--- config.mk ---
export PLATFORM = ihp-sg13g2
export DESIGN_NAME = training_sync
export DESIGN_NICKNAME = d
export VERILOG_FILES = /design/src/rtl/training_sync.sv
export SDC_FILE = /design/constraint.sdc
export NUM_CORES = 1
export LEC_CHECK = 0
export ABC_CLOCK_PERIOD_IN_PS = 5800
export BUFFER_PORTS_ARGS = -buffer_cell sg13g2_buf_2
export CORE_MARGIN = 35
export CORE_UTILIZATION = 30
export CTS_CLUSTER_SIZE = 6
export DETAILED_ROUTE_END_ITERATION = 8
export SLEW_MARGIN = 40
export SYNTH_ARGS = -nofsm -noshare
export SYNTH_HDL_FRONTEND = slang
export SYNTH_SLANG_ARGS = --single-unit
--- constraint.sdc ---
create_clock -name clk -period 5.8 [get_ports clk]
set_clock_uncertainty 0.1 [all_clocks]
set_input_delay 1.16 -clock clk [delete_from_list [all_inputs] [get_ports clk]]
set_output_delay 1.16 -clock clk [all_outputs]
set_load 0.02 [all_outputs]
--- src/rtl/training_sync.sv ---
// training_sync: measures preamble periods on the training line, checks each
// period against the first, and recovers the generator's clk_div from the average.
module training_sync #(
    parameter int unsigned PREAMBLE_COUNT = 8,
    parameter int unsigned DIV_WIDTH      = 8,
    parameter int unsigned TOL_SHIFT      = 2,
    parameter int unsigned TIMEOUT_WIDTH  = 16
) (
    input  logic                     clk,
    input  logic                     rst_n,
    input  logic                     start,
    input  logic                     enable,
    input  logic                     training,
    input  logic [TIMEOUT_WIDTH-1:0] timeout_cycles,
    output logic [DIV_WIDTH-1:0]     clk_div,
    output logic                     done,
    output logic                     locked,
    output logic [1:0]               err_code,
    output logic                     busy
);

    localparam int unsigned LogN = $clog2(PREAMBLE_COUNT);
    localparam int unsigned PerW = DIV_WIDTH + 1;
    localparam int unsigned SumW = PerW + LogN;

    localparam logic [1:0] ErrOk  = 2'b00;
    localparam logic [1:0] ErrTol = 2'b01;
    localparam logic [1:0] ErrOvf = 2'b10;
    localparam logic [1:0] ErrTmo = 2'b11;

    typedef enum logic [1:0] {StIdle, StWaitEdge, StMeasure} state_e;

    state_e                   state_q;
    logic                     prev_q;
    logic [PerW-1:0]          pc_q;
    logic [PerW-1:0]          ref_q;
    logic [LogN-1:0]          idx_q;
    logic [SumW-1:0]          sum_q;
    logic [TIMEOUT_WIDTH-1:0] timer_q;

    logic                 fall;
    logic [PerW-1:0]      period;
    logic [PerW-1:0]      ref_v;
    logic [PerW-1:0]      diff;
    logic                 tol_err;
    logic                 last_period;
    logic [SumW-1:0]      sum_next;
    logic [PerW-1:0]      avg;
    logic [DIV_WIDTH-1:0] half;
    logic [DIV_WIDTH-1:0] div_new;
    logic                 tmo;

    // Period arithmetic, tolerance test, divider recovery and watchdog compare.
    always_comb begin
        fall        = enable & prev_q & ~training;
        period      = pc_q + 1'b1;
        // The first accepted period becomes the reference for itself and the rest.
        ref_v       = (idx_q == '0) ? period : ref_q;
        diff        = (period >= ref_v) ? (period - ref_v) : (ref_v - period);
        tol_err     = diff > (ref_v >> TOL_SHIFT);
        last_period = idx_q == LogN'(PREAMBLE_COUNT - 1);
        sum_next    = sum_q + SumW'(period);
        avg         = PerW'(sum_next >> LogN);
        half        = DIV_WIDTH'(avg >> 1);
        div_new     = (half == '0) ? '0 : (half - 1'b1);
        tmo         = (timeout_cycles != '0) && (timer_q == (timeout_cycles - 1'b1));
    end

    // Acquisition FSM with registered outputs.
    always_ff @(posedge clk or negedge rst_n) begin
        if (!rst_n) begin
            state_q  <= StIdle;
            prev_q   <= 1'b0;
            pc_q     <= '0;
            ref_q    <= '0;
            idx_q    <= '0;
            sum_q    <= '0;
            timer_q  <= '0;
            clk_div  <= '0;
            done     <= 1'b0;
            locked   <= 1'b0;
            err_code <= ErrOk;
            busy     <= 1'b0;
        end else begin
            done <= 1'b0;
            if (enable) begin
                prev_q <= training;
            end
            unique case (state_q)
                StIdle: begin
                    if (start) begin
                        state_q  <= StWaitEdge;
                        busy     <= 1'b1;
                        locked   <= 1'b0;
                        err_code <= ErrOk;
                        timer_q  <= '0;
                        pc_q     <= '0;
                        idx_q    <= '0;
                        sum_q    <= '0;
                    end
                end
                StWaitEdge: begin
                    timer_q <= timer_q + 1'b1;
                    if (tmo) begin
                        state_q  <= StIdle;
                        done     <= 1'b1;
                        busy     <= 1'b0;
                        err_code <= ErrTmo;
                    end else if (fall) begin
                        pc_q    <= '0;
                        state_q <= StMeasure;
                    end
                end
                StMeasure: begin
                    timer_q <= timer_q + 1'b1;
                    if (fall) begin
                        pc_q <= '0;
                        if (tol_err) begin
                            state_q  <= StIdle;
                            done     <= 1'b1;
                            busy     <= 1'b0;
                            err_code <= ErrTol;
                        end else begin
                            sum_q <= sum_next;
                            idx_q <= idx_q + 1'b1;
                            if (idx_q == '0) begin
                                ref_q <= period;
                            end
                            if (last_period) begin
                                state_q  <= StIdle;
                                done     <= 1'b1;
                                busy     <= 1'b0;
                                err_code <= ErrOk;
                                clk_div  <= div_new;
                                locked   <= 1'b1;
                            end else if (tmo) begin
                                state_q  <= StIdle;
                                done     <= 1'b1;
                                busy     <= 1'b0;
                                err_code <= ErrTmo;
                            end
                        end
                    end else if (enable && (pc_q == '1)) begin
                        state_q  <= StIdle;
                        done     <= 1'b1;
                        busy     <= 1'b0;
                        err_code <= ErrOvf;
                    end else begin
                        if (enable) begin
                            pc_q <= pc_q + 1'b1;
                        end
                        if (tmo) begin
                            state_q  <= StIdle;
                            done     <= 1'b1;
                            busy     <= 1'b0;
                            err_code <= ErrTmo;
                        end
                    end
                end
                default: state_q <= StIdle;
            endcase
        end
    end

endmodule

==> summary.md, run 1 <==
| Metric | Value |
|---|---|
| Initial antenna violation count | 0 |
| Clk sink count | 65 |
| Place WS | 1.930 ns |
| WHS | 0.2145 ns |
| Clk network pwr share | 31.9% |
| Vias in the first global route | 6415 |
| Worst relative slew slack | 75.98% |
| Crit-path slowest cell | a221oi_1 |
| PD cells | 148.0 nW/um2 |
| Post_cts resized | 0 |
| Final setup violation count | 0 |
| Post-route clock period utilization | 62.35% |
| Pwr Total | 1862 uW |
| Mapped Nets | 960 |
| Core footprint | 38120 um2 |
| Antenna fix cells | 0 |
| Clock Latency Late Sink | 0.30 ns |
| First-pass GRT wire length | 40560 um |
| CP Capture Type | flop |
| Slew Viols, Final | 0 |
| Synth warnings | 1 |
| Vias per cell | 6.769 |
| CTS tree | built |
| TritonCTS buffer count | 17 |
| Yosys reg bits | 65 |
| Nets@finish | 987 |
| Boundary pin count | 34 |
| GPL Wtd Cong | 0.5114 |
| # rows | 51 |
| Largest net degree at the start of global routing | 17 |
| Min-delay worst type | flop to flop |
| Min cycle time layout | 3.617 ns |
| Total GRT Usage | 4.566% |
| Highest clock rate | 276.5 MHz |
| Residual DRC | 0 |
| Synth unique cells | 36 |
| Share of layout cells above drive strength 1 | 5.924% |
| Setup repair after global routing missed its margin | no |
| 1st-iter DRT viols | 369 |
| Grt ovf | 0 |
| IO buf count | 33 |
| Synth Instances | 939 |
| Status | finished, violations left |
| Compound-Gate Fraction of Synth Area | 21.58% |
| Initial core utilization | 30.93% |
| Die Y-Extent | 268.3 um |
| Seq pwr share | 39.4% |
| Sw Pwr | 548.7 uW |
| CP dominant cell by count | a221oi_1 |
| Register area share after synthesis | 27.01% |
| DPL Wire Length | 20070 um |
| Routed length per instance | 25.71 um |
| Post-Syn Area | 11790 um2 |
| Die W | 268.3 um |
| Switching Fraction | 29.46% |
| Synth Area per Inst | 12.56 um2 |
| Post-route ant nets | 0 |
| DR pass1 iterations | 4 |
| Simple-Gate Fraction of Synth Area | 30.10% |
| CTS Hold Bufs | 0 |
| Setup tns final | 0 ns |
| Crit path buffers/inverters | 3 |
| Smallest setup slack after layout | 2.183 ns |
| Post-synthesis mux area share | 5.094% |
| Crit Path Max Fanout | 8 |
| Die area | 71960 um2 |
| Yosys top cell by area | dfrbpq_1 |
| Crit-path leading delay family | compound AO/OA/AOI/OAI gates |
| Hold Fails Final Rpt | 0 |
| Root Buffer | buf_8 |
| Final WL | 25170 um |
| Synthesis-to-layout area growth | 6.740% |
| Area contributors post-synth | dfrbpq_1 (27%), o21ai_1 (6.8%), nand2_1 (5.2%) |
| Worst stage delay on the critical path | 0.51 ns |
| Vias | 6627 |
| Worst path cell trace | buf_1 -> buf_1 -> nand2b_1 -> a221oi_1 -> inv_1 -> a221oi_1 -> a21oi_1 -> a21oi_2 -> a221oi_1 -> o21ai_1 -> nand3b_1 -> nor4_2 -> nor2b_1 -> mux2_1 |
| Internal | 1312 uW |
| Tap Count | 0 |
| H-tree depth | 4 |
| Leakage power | 1.645 uW |
| CP required | 5.87 ns |
| Fin util | 33.01% |
| Max cap viols | 0 |
| Peak VDD IR | 3617 uV |
| Xor and xnor area share after synthesis | 6.648% |
| Critical Path Start Type | flop |
| Logic pwr share | 28.6% |
| Worst-margin pin slew | 0.6022 ns |
| Clk slew on worst S/H paths | 0.03 ns |
| Synth top area share | 27.01% |
| Largest family of logic cells by synthesized area | simple AND/OR/NAND/NOR gates |
| CP Data Arrival Time | 3.69 ns |
| Failing checks | max-fanout violations |
| Crit Path Class | flop to flop |
| Pins over their fanout limit | 1 |
| Post-CTS setup buffers | 0 |
| Bufs on Longest Clock Path | 2 |
-- registers in the layout, summed over array words and instances (netlist names) --
register and cells:
busy 1, clk_div 8, done 1, err_code 2, idx_q 3, locked 1
pc_q 9, prev_q 1, ref_q 9, state_q 2, sum_q 12, timer_q 16
-- synthesized netlist by cell type (all sizes together) --
master,n
mux2,31
dfrbpq,65
or2,19
nor2,84
nor2b,14
or4,3
xnor2,37
nand3,37
inv,55
a22oi,31
buf,93
nand4,22
nand2b,26
a21oi,65
and4,8
or3,5
nand3b,10
a21o,19
nor3,40
and2,21
nand2,84
and3,7
a221oi,39
o21ai,88
nor4,18
mux4,1
xor2,17
-- stage by stage --
stage	instances	instance area, um2
global placement	947	11760
CTS	979	12590
floorplan	939	11790
finish	979	12590
global route	979	12590
detailed placement	947	11760
-- area by class of cell --
type | count | area [um2]
Clock buffer | 17 | 749.3
Timing Repair Buffer | 101 | 792.9
Multi-Input combinational cell | 726 | 7479
Inverter | 55 | 299.4
Fill cell | 2549 | 25540
Clock inverter | 15 | 81.65
Sequential cell | 65 | 3184
-- power groups by stage --
stage | logic, uW | registers [uW] | clock network (uW)
floorplan | 451 | 703 | 0
CTS | 530 | 733 | 600
finish | 533 | 734 | 595
global route | 599 | 741 | 622
global placement | 518 | 738 | 0
detailed placement | 527 | 738 | 0
-- layout by cell type, fill, tap and decap left out, types with 3 or more instances in the layout --
master,instances
and2_1,21
inv_1,70
a221oi_1,39
a22oi_1,31
or3_1,5
o21ai_1,88
nand2b_1,25
nand2_1,84
nand3b_1,10
or2_1,19
buf_16,16
and4_1,8
mux2_1,31
nor4_1,17
nand3_1,37
nand4_1,22
dfrbpq_1,65
a21o_1,18
nor3_1,39
xnor2_1,37
or4_1,3
xor2_1,17
buf_1,68
and3_1,7
nor2_1,82
buf_2,33
nor2b_1,14
a21oi_1,63
-- path summary, 6_finish.rpt --
path                            start    endpoint  slack, ns  cells after the start
min reg2reg                clk_div[0]  clk_div[0]       0.21                      1
min in group asynchronous       rst_n    sum_q[0]       1.01                      1
max                           pc_q[0]  clk_div[3]       2.18                     14
max reg2reg                   pc_q[0]  clk_div[3]       2.18                     14
max in group asynchronous       rst_n  clk_div[7]       3.81                      4
min                        clk_div[0]  clk_div[0]       0.21                      1
-- cell families (layout without fill, tap and decap cells) --
group | count (synthesis) | count (layout)
AOI/OAI and AO/OA | 242 | 242
xor gates and xnor gates | 54 | 54
buffers and inverters | 148 | 188
DFF | 65 | 65
muxes | 32 | 32
and+or+nand+nor | 398 | 398
-- routing by layer --
layer,wire [um],up-vias,global-route usage [%]
Metal1,-,3419,-
Metal2,12890,3047,11.12
Metal3,11500,159,7.467
Metal4,781,2,0.005851
Metal5,7,-,0
Note: power is estimated with default switching activity, not from simulation.
==> inputs of run 2 (changes only) <==
--- a/config.mk
+++ b/config.mk
@@ -5,7 +5,7 @@
 export SDC_FILE = /design/constraint.sdc
 export NUM_CORES = 1
 export LEC_CHECK = 0
-export ABC_CLOCK_PERIOD_IN_PS = 5800
+export ABC_CLOCK_PERIOD_IN_PS = 3000
 export BUFFER_PORTS_ARGS = -buffer_cell sg13g2_buf_2
 export CORE_MARGIN = 35
 export CORE_UTILIZATION = 30
==> constraint.sdc (replaced) <==
create_clock -name clk -period 3 [get_ports clk]
set_clock_uncertainty 0.1 [all_clocks]
set_input_delay 0.6 -clock clk [delete_from_list [all_inputs] [get_ports clk]]
set_output_delay 0.6 -clock clk [all_outputs]
set_load 0.02 [all_outputs]
==> run 2 against run 1 <==
  * The run still ends with max-fanout violations unresolved
  * Die area did not move
  * Clock power grew 92%
  * Setup slack worse by 2.0 ns
  * Count of clock-buffer cells in the layout did not move
  * Critical path depth stayed put
  * Hold slack better by 0.0018 ns
  * Global-route usage rose by 0.13 points
  * Total power up 95%
  * Via count rose by 3.0%
  * Combinational power is 99% higher
  * Wire length is 3.7% higher
  * Critical path type unchanged
==> summary.md, run 2 (synthesized netlist as in run 1, its figures left out) <==
| Metric | Value |
|---|---|
| Tap Count | 0 (unchanged) |
| Status | finished, violations left (unchanged) |
| DPL Wire Length | 21030 um (was 20070 um) |
| GPL Wtd Cong | 0.5061 (was 0.5114) |
| Clock Latency Late Sink | 0.30 ns (about the same) |
| Failing checks | max-fanout violations (unchanged) |
| Die W | 268.3 um (unchanged) |
| Start point of the critical path | ref_q[0] (was pc_q[0]) |
| Place WS | 0.01040 ns (was 1.930 ns) |
| Post-route clock period utilization | 94.23% (was 62.35%) |
| Critical Path Start Type | flop (unchanged) |
| CP Capture Type | flop (unchanged) |
| Boundary pin count | 34 (unchanged) |
| Residual DRC | 0 (unchanged) |
| Min cycle time layout | 2.827 ns (was 3.617 ns) |
| Highest clock rate | 353.7 MHz (was 276.5 MHz) |
| Min-delay worst type | flop to flop (unchanged) |
| Seq pwr share | 39.2% (was 39.4%) |
| Leakage power | 1.620 uW (was 1.645 uW) |
| Total GRT Usage | 4.697% (was 4.566%) |
| Crit-path slowest cell | dfrbpq_1 (was a221oi_1) |
| # rows | 51 (unchanged) |
| WHS Path Cells | 2 (was 1) |
| CP required | 3.07 ns (was 5.87 ns) |
| Worst Reg-to-Reg Cells | 14 (unchanged) |
| Final setup violation count | 0 (unchanged) |
| Core footprint | 38120 um2 (unchanged) |
| Largest net degree at the start of global routing | 17 (unchanged) |
| TritonCTS buffer count | 17 (unchanged) |
| Sw Pwr | 1067 uW (was 548.7 uW) |
| Hold Fails Final Rpt | 0 (unchanged) |
| CTS Hold Bufs | 0 (unchanged) |
| Dpl cells | 980 (was 947) |
| Initial antenna violation count | 0 (unchanged) |
| Worst relative slew slack | 81.73% (was 75.98%) |
| DR pass1 iterations | 4 (unchanged) |
| Hold path endpoint | locked (was clk_div[0]) |
| Crit Path Max Fanout | 8 (unchanged) |
| Final WL | 26100 um (was 25170 um) |
| Largest regs | timer_q x16, sum_q x12 (unchanged) |
| IO buf count | 33 (unchanged) |
| Vias in the first global route | 6575 (was 6415) |
| Peak VDD IR | 4771 uV (was 3617 uV) |
| Switching Fraction | 29.45% (was 29.46%) |
| WHS | 0.2163 ns (was 0.2145 ns) |
| Clk slew on worst S/H paths | 0.03 ns (about the same) |
| PD cells | 278.8 nW/um2 (was 148.0 nW/um2) |
| Nets@finish | 1035 (was 987) |
| Logic pwr share | 29.2% (was 28.6%) |
| Vias | 6827 (was 6627) |
| Internal | 2555 uW (was 1312 uW) |
| Post-route insts no fill | 1027 (was 979) |
| CP Data Arrival Time | 2.90 ns (was 3.69 ns) |
| Worst path cell trace | nand2b_2 -> a221oi_1 -> a22oi_1 -> a221oi_1 -> and4_1 -> a21o_2 -> mux4_1 -> a21o_1 -> a221oi_1 -> nor4_2 -> buf_1 -> nand2_1 -> buf_2 -> mux2_1 (was buf_1 -> buf_1 -> nand2b_1 -> a221oi_1 -> inv_1 -> a221oi_1 -> a21oi_1 -> a21oi_2 -> a221oi_1 -> o21ai_1 -> nand3b_1 -> nor4_2 -> nor2b_1 -> mux2_1) |
| Crit path buffers/inverters | 2 (was 3) |
| Die area | 71960 um2 (unchanged) |
| Top reg by flops | timer_q (unchanged) |
| Synthesis-to-layout area growth | 10.25% (was 6.740%) |
| Slew Viols, Final | 0 (unchanged) |
| Root Buffer | buf_8 (unchanged) |
| Design area | 13000 um2 (was 12590 um2) |
| Max reg flops | 16 (unchanged) |
| Max cap viols | 0 (unchanged) |
| Post-route ant nets | 0 (unchanged) |
| Hold path start | locked (was clk_div[0]) |
| Vias per cell | 6.648 (was 6.769) |
| CTS tree | built (unchanged) |
| R2R Setup Slk | 0.17 ns (was 2.18 ns) |
| Worst stage delay on the critical path | 0.26 ns (was 0.51 ns) |
| H-tree depth | 4 (unchanged) |
| Most common library cell in the layout ignoring fill and taps | buf_1 (was o21ai_1) |
| Antenna fix cells | 0 (unchanged) |
| Crit-path leading delay family | compound AO/OA/AOI/OAI gates (unchanged) |
| Crit Path Class | flop to flop (unchanged) |
| Most frequent cells in the layout | buf_1 (99), o21ai_1 (88), nand2_1 (84) (was o21ai_1 (88), nand2_1 (84), nor2_1 (82)) |
| 1st-iter DRT viols | 382 (was 369) |
| Worst-margin pin slew | 0.4581 ns (was 0.6022 ns) |
| RR Startpoint | ref_q[0] (was pc_q[0]) |
| Bufs on Longest Clock Path | 2 (unchanged) |
| Share of layout cells above drive strength 1 | 7.692% (was 5.924%) |
| Pins over their fanout limit | 1 (unchanged) |
| Die Y-Extent | 268.3 um (unchanged) |
| Smallest setup slack after layout | 0.1730 ns (was 2.183 ns) |
| Clk sink count | 65 (unchanged) |
| CP dominant cell by count | a221oi_1 (unchanged) |
| Placed cell areas | 12010 um2 (was 11760 um2) |
| First-pass GRT wire length | 41280 um (was 40560 um) |
| Routed length per instance | 25.41 um (was 25.71 um) |
| Clk network pwr share | 31.5% (was 31.9%) |
| Initial core utilization | 30.93% (unchanged) |
| R2R Path End | ref_q[4] (was clk_div[3]) |
| Grt ovf | 0 (unchanged) |
| Setup tns final | 0 ns (unchanged) |
## run 2: layer usage
metal   wire length, um  part of all wire (%)  vias up  global-route usage, %
Metal1                -                     -     3515                      -
Metal2            13280                    51     3148                  11.38
Metal3            11870                    45      164                  7.734
Metal5                0                     0        -                      0
Metal4              940                   3.6        0                      0
## run 2: how the worst max path moves through the flow
stage,end,slack [ns],cells past startpoint
after global placement,pc_q[6],0.08,15
after global routing,ref_q[4],-0.01,17
after CTS,sum_q[10],0.07,15
after detailed placement,pc_q[6],0.01,15
after floorplan,pc_q[2],0.33,15
final,ref_q[4],0.17,14
## run 2: metrics by stage
step	utilization, %	power, uW
5_1_grt	34.10	3816
2_1_floorplan	-	2231
3_5_place_dp	31.49	2463
4_1_cts	33.67	3616
3_3_place_gp	31.49	2441
6_report	34.10	3624
## run 2: cell type report
type | count | area, um2
clock buffers | 17 | 749.3
repair buffers | 149 | 1192
inverters | 55 | 299.4
flip-flops and latches | 65 | 3184
fillers | 2545 | 25120
clock inverters | 15 | 81.65
multi-input cells | 726 | 7493
## run 2: power by group through the flow
stage	Combinational [uW]	Sequential (uW)	Clock, uW
2_1_floorplan	873	1360	0
3_3_place_gp	1010	1430	0
3_5_place_dp	1040	1430	0
4_1_cts	1040	1420	1160
5_1_grt	1180	1430	1200
6_report	1060	1420	1140
## run 2: repair_timing
item	4_1_cts	5_1_grt
setup buffers	0	15
resized for setup	0	11
endpoints found under the setup margin	0	31
## run 2: worst reg2reg max path, stage delays in order, from the launching register on
cell,delay [ns]
dfrbpq_1,0.26
nand2b_2,0.16
a221oi_1,0.20
a22oi_1,0.16
a221oi_1,0.21
and4_1,0.21
a21o_2,0.17
mux4_1,0.25
a21o_1,0.12
a221oi_1,0.24
nor4_2,0.12
buf_1,0.10
nand2_1,0.07
buf_2,0.16
mux2_1,0.18
==> inputs of run 3 (changes only) <==
--- a/config.mk
+++ b/config.mk
@@ -7,10 +7,12 @@
 export LEC_CHECK = 0
 export ABC_CLOCK_PERIOD_IN_PS = 3000
 export BUFFER_PORTS_ARGS = -buffer_cell sg13g2_buf_2
+export CORE_ASPECT_RATIO = 1.75
 export CORE_MARGIN = 35
 export CORE_UTILIZATION = 30
 export CTS_CLUSTER_SIZE = 6
 export DETAILED_ROUTE_END_ITERATION = 8
+export PLACE_DENSITY_LB_ADDON = 0.08
 export SLEW_MARGIN = 40
 export SYNTH_ARGS = -nofsm -noshare
 export SYNTH_HDL_FRONTEND = slang
==> run 3 against run 2 <==
  * The flow still finishes with violations (max-fanout violations)
  * Clock power about the same
  * Flip-flop and latch count unchanged
  * Hold slack got worse by 0.0030 ns
  * Sequential share of layout area decreased by 0.40 points
  * Global-route usage increased by 1.0 points
  * Setup slack improved by 0.072 ns
  * Highest routed layer is now Metal5
  * Non-clock buffer count increased by 15
==> summary.md, run 3 (synthesized netlist as in run 1, its figures left out) <==
| Metric | Value |
|---|---|
| Status | finished, violations left (unchanged) |
| Failing checks | max-fanout violations (unchanged) |
| Worst Reg-to-Reg Cells | 18 (was 14) |
| Metal3 WL post-DR | 11160 um (was 11870 um) |
| IO buf count | 33 (unchanged) |
| Synthesis-to-layout area growth | 12.20% (was 10.25%) |
| # rows | 68 (was 51) |
| Max reg flops | 16 (unchanged) |
| Tap Count | 0 (unchanged) |
| Vias per cell | 6.643 (was 6.648) |
| Crit Path Class | flop to flop (unchanged) |
| Smallest setup slack after layout | 0.2454 ns (was 0.1730 ns) |
| Setup repair after global routing missed its margin | no |
| Seq. cell area | 3188 um2 (was 3184 um2) |
| Top reg by flops | timer_q (unchanged) |
| TritonCTS buffer count | 17 (unchanged) |
| Hold path start | clk_div[5] (was locked) |
| Initial core utilization | 30.63% (was 30.93%) |
| Most frequent cells in the layout | buf_1 (103), o21ai_1 (88), nand2_1 (84) (was buf_1 (99), o21ai_1 (88), nand2_1 (84)) |
| R2R Setup Slk | 0.25 ns (was 0.17 ns) |
| Post-route insts no fill | 1042 (was 1027) |
| RR Startpoint | pc_q[3] (was ref_q[0]) |
| CP required | 3.07 ns (about the same) |
| Clk slew on worst S/H paths | 0.03 ns (about the same) |
| Initial antenna violation count | 0 (unchanged) |
| Hold Fails Final Rpt | 0 (unchanged) |
| Vias in the first global route | 6773 (was 6575) |
| Final WL | 31490 um (was 26100 um) |
| CP Capture Type | flop (unchanged) |
| Root Buffer | buf_8 (unchanged) |
| Peak VDD IR | 7406 uV (was 4771 uV) |
| Die Y-Extent | 332.3 um (was 268.3 um) |
| Worst relative slew slack | 85.36% (was 81.73%) |
| 1st-iter DRT viols | 341 (was 382) |
| Post-route ant nets | 0 (unchanged) |
| DPL Wire Length | 25970 um (was 21030 um) |
| Antenna fix cells | 0 (unchanged) |
| Leakage power | 1.625 uW (was 1.620 uW) |
| Hold path endpoint | clk_div[5] (was locked) |
| Die W | 219.9 um (was 268.3 um) |
| Most common library cell in the layout ignoring fill and taps | buf_1 (unchanged) |
| GPL Wtd Cong | 0.4668 (was 0.5061) |
| Slew Viols, Final | 0 (unchanged) |
| Min cycle time layout | 2.755 ns (was 2.827 ns) |
| Largest net degree at the start of global routing | 17 (unchanged) |
| Final setup violation count | 0 (unchanged) |
| Area of the multi-input gates | 7492 um2 (was 7493 um2) |
| Highest clock rate | 363.0 MHz (was 353.7 MHz) |
| Vias | 6922 (was 6827) |
| Largest regs | timer_q x16, sum_q x12 (unchanged) |
| Total GRT Usage | 5.703% (was 4.697%) |
| Residual DRC | 0 (unchanged) |
| Nets@finish | 1050 (was 1035) |
| Dpl cells | 999 (was 980) |
| H-tree depth | 4 (unchanged) |
| Min-delay worst type | flop to flop (unchanged) |
| Pins over their fanout limit | 1 (unchanged) |
| Fin util | 34.37% (was 34.10%) |
| Place WS | 0.06791 ns (was 0.01040 ns) |
| CTS tree | built (unchanged) |
| Setup tns final | 0 ns (unchanged) |
| Clock Latency Late Sink | 0.30 ns (about the same) |
| Die area | 73060 um2 (was 71960 um2) |
| Critical Path Start Type | flop (unchanged) |
| WHS | 0.2133 ns (was 0.2163 ns) |
| Clk sink count | 65 (unchanged) |
| CP Data Arrival Time | 2.83 ns (was 2.90 ns) |
| Share of layout cells above drive strength 1 | 8.637% (was 7.692%) |
| Crit Path Max Fanout | 8 (unchanged) |
| Worst-margin pin slew | 0.3670 ns (was 0.4581 ns) |
| Boundary pin count | 34 (unchanged) |
| Core footprint | 38490 um2 (was 38120 um2) |
| Metal2 wire length | 19060 um (was 13280 um) |
| First-pass GRT wire length | 47940 um (was 41280 um) |
| R2R Path End | sum_q[0] (was ref_q[4]) |
| DR pass1 iterations | 4 (unchanged) |
| Number of fillers in the final layout | 2638 (was 2545) |
| PD cells | 280.6 nW/um2 (was 278.8 nW/um2) |
| Bufs on Longest Clock Path | 2 (unchanged) |
| Routed length per instance | 30.22 um (was 25.41 um) |
| Metal4 Wirelength | 1260 um (was 940 um) |
| Grt ovf | 0 (unchanged) |
| WHS Path Cells | 1 (was 2) |
| Max cap viols | 0 (unchanged) |
| Post-route clock period utilization | 91.82% (was 94.23%) |
run 3: what timing repair did:
| item | 4_1_cts | 5_1_grt |
|---|---|---|
| gates resized for setup | 0 | 11 |
| hold buffers | 0 | 0 |
| setup buffers | 0 | 11 |
| endpoints found under the setup margin | 0 | 37 |
run 3: routing by layer:
layer | track usage, % | up-vias | share of wire [%]
Metal1 | - | 3549 | -
Metal2 | 16.38 | 3191 | 61
Metal3 | 7.241 | 180 | 35
Metal4 | 0.09902 | 2 | 4.0
Metal5 | 0 | - | 0.035
run 3: per-stage QoR:
step	cell area (um2)	power [uW]
final	13230	3712
after global routing	13230	3932
after global placement	12270	2560
after detailed placement	12270	2552
after CTS	13100	3728
after floorplan	11790	2231
run 3: final cells by class:
type	instances	share of cell area, %
multi-input combinational	726	56.62
sequential	65	24.09
timing repair buffer	164	10.74
clock buffer	17	5.664
inverter	55	2.263
clock inverter	15	0.6171
run 3: power breakdown:
group | total, uW | switching (uW) | internal, uW
registers | 1420 | 99.5 | 1320
logic | 1130 | 682 | 453
clock network | 1160 | 346 | 812
run 3: worst max path at each step:
stage               cells past startpoint         to  slack, ns               from
finish                                 18   sum_q[0]       0.25            pc_q[3]
CTS                                    17  sum_q[10]       0.04            pc_q[0]
global route                           18   idx_q[2]      0.003            pc_q[1]
global placement                       17  sum_q[10]       0.08            pc_q[0]
detailed placement                     17   sum_q[2]       0.07            pc_q[0]
floorplan                              15    pc_q[2]       0.33  timeout_cycles[1]
run 3: critical path, cell delays in order (launching register included):
cell and delay [ns]:
dfrbpq_1 0.26, and4_1 0.23, buf_2 0.14, buf_2 0.15, a21oi_1 0.14, or2_1 0.15, buf_1 0.11, a22oi_1 0.14
inv_1 0.09, nor3_1 0.11, o21ai_1 0.09, a21o_1 0.13, a221oi_1 0.21, nor4_2 0.10, buf_2 0.11, buf_1 0.09
buf_8 0.09, a21o_1 0.12, a22oi_1 0.07
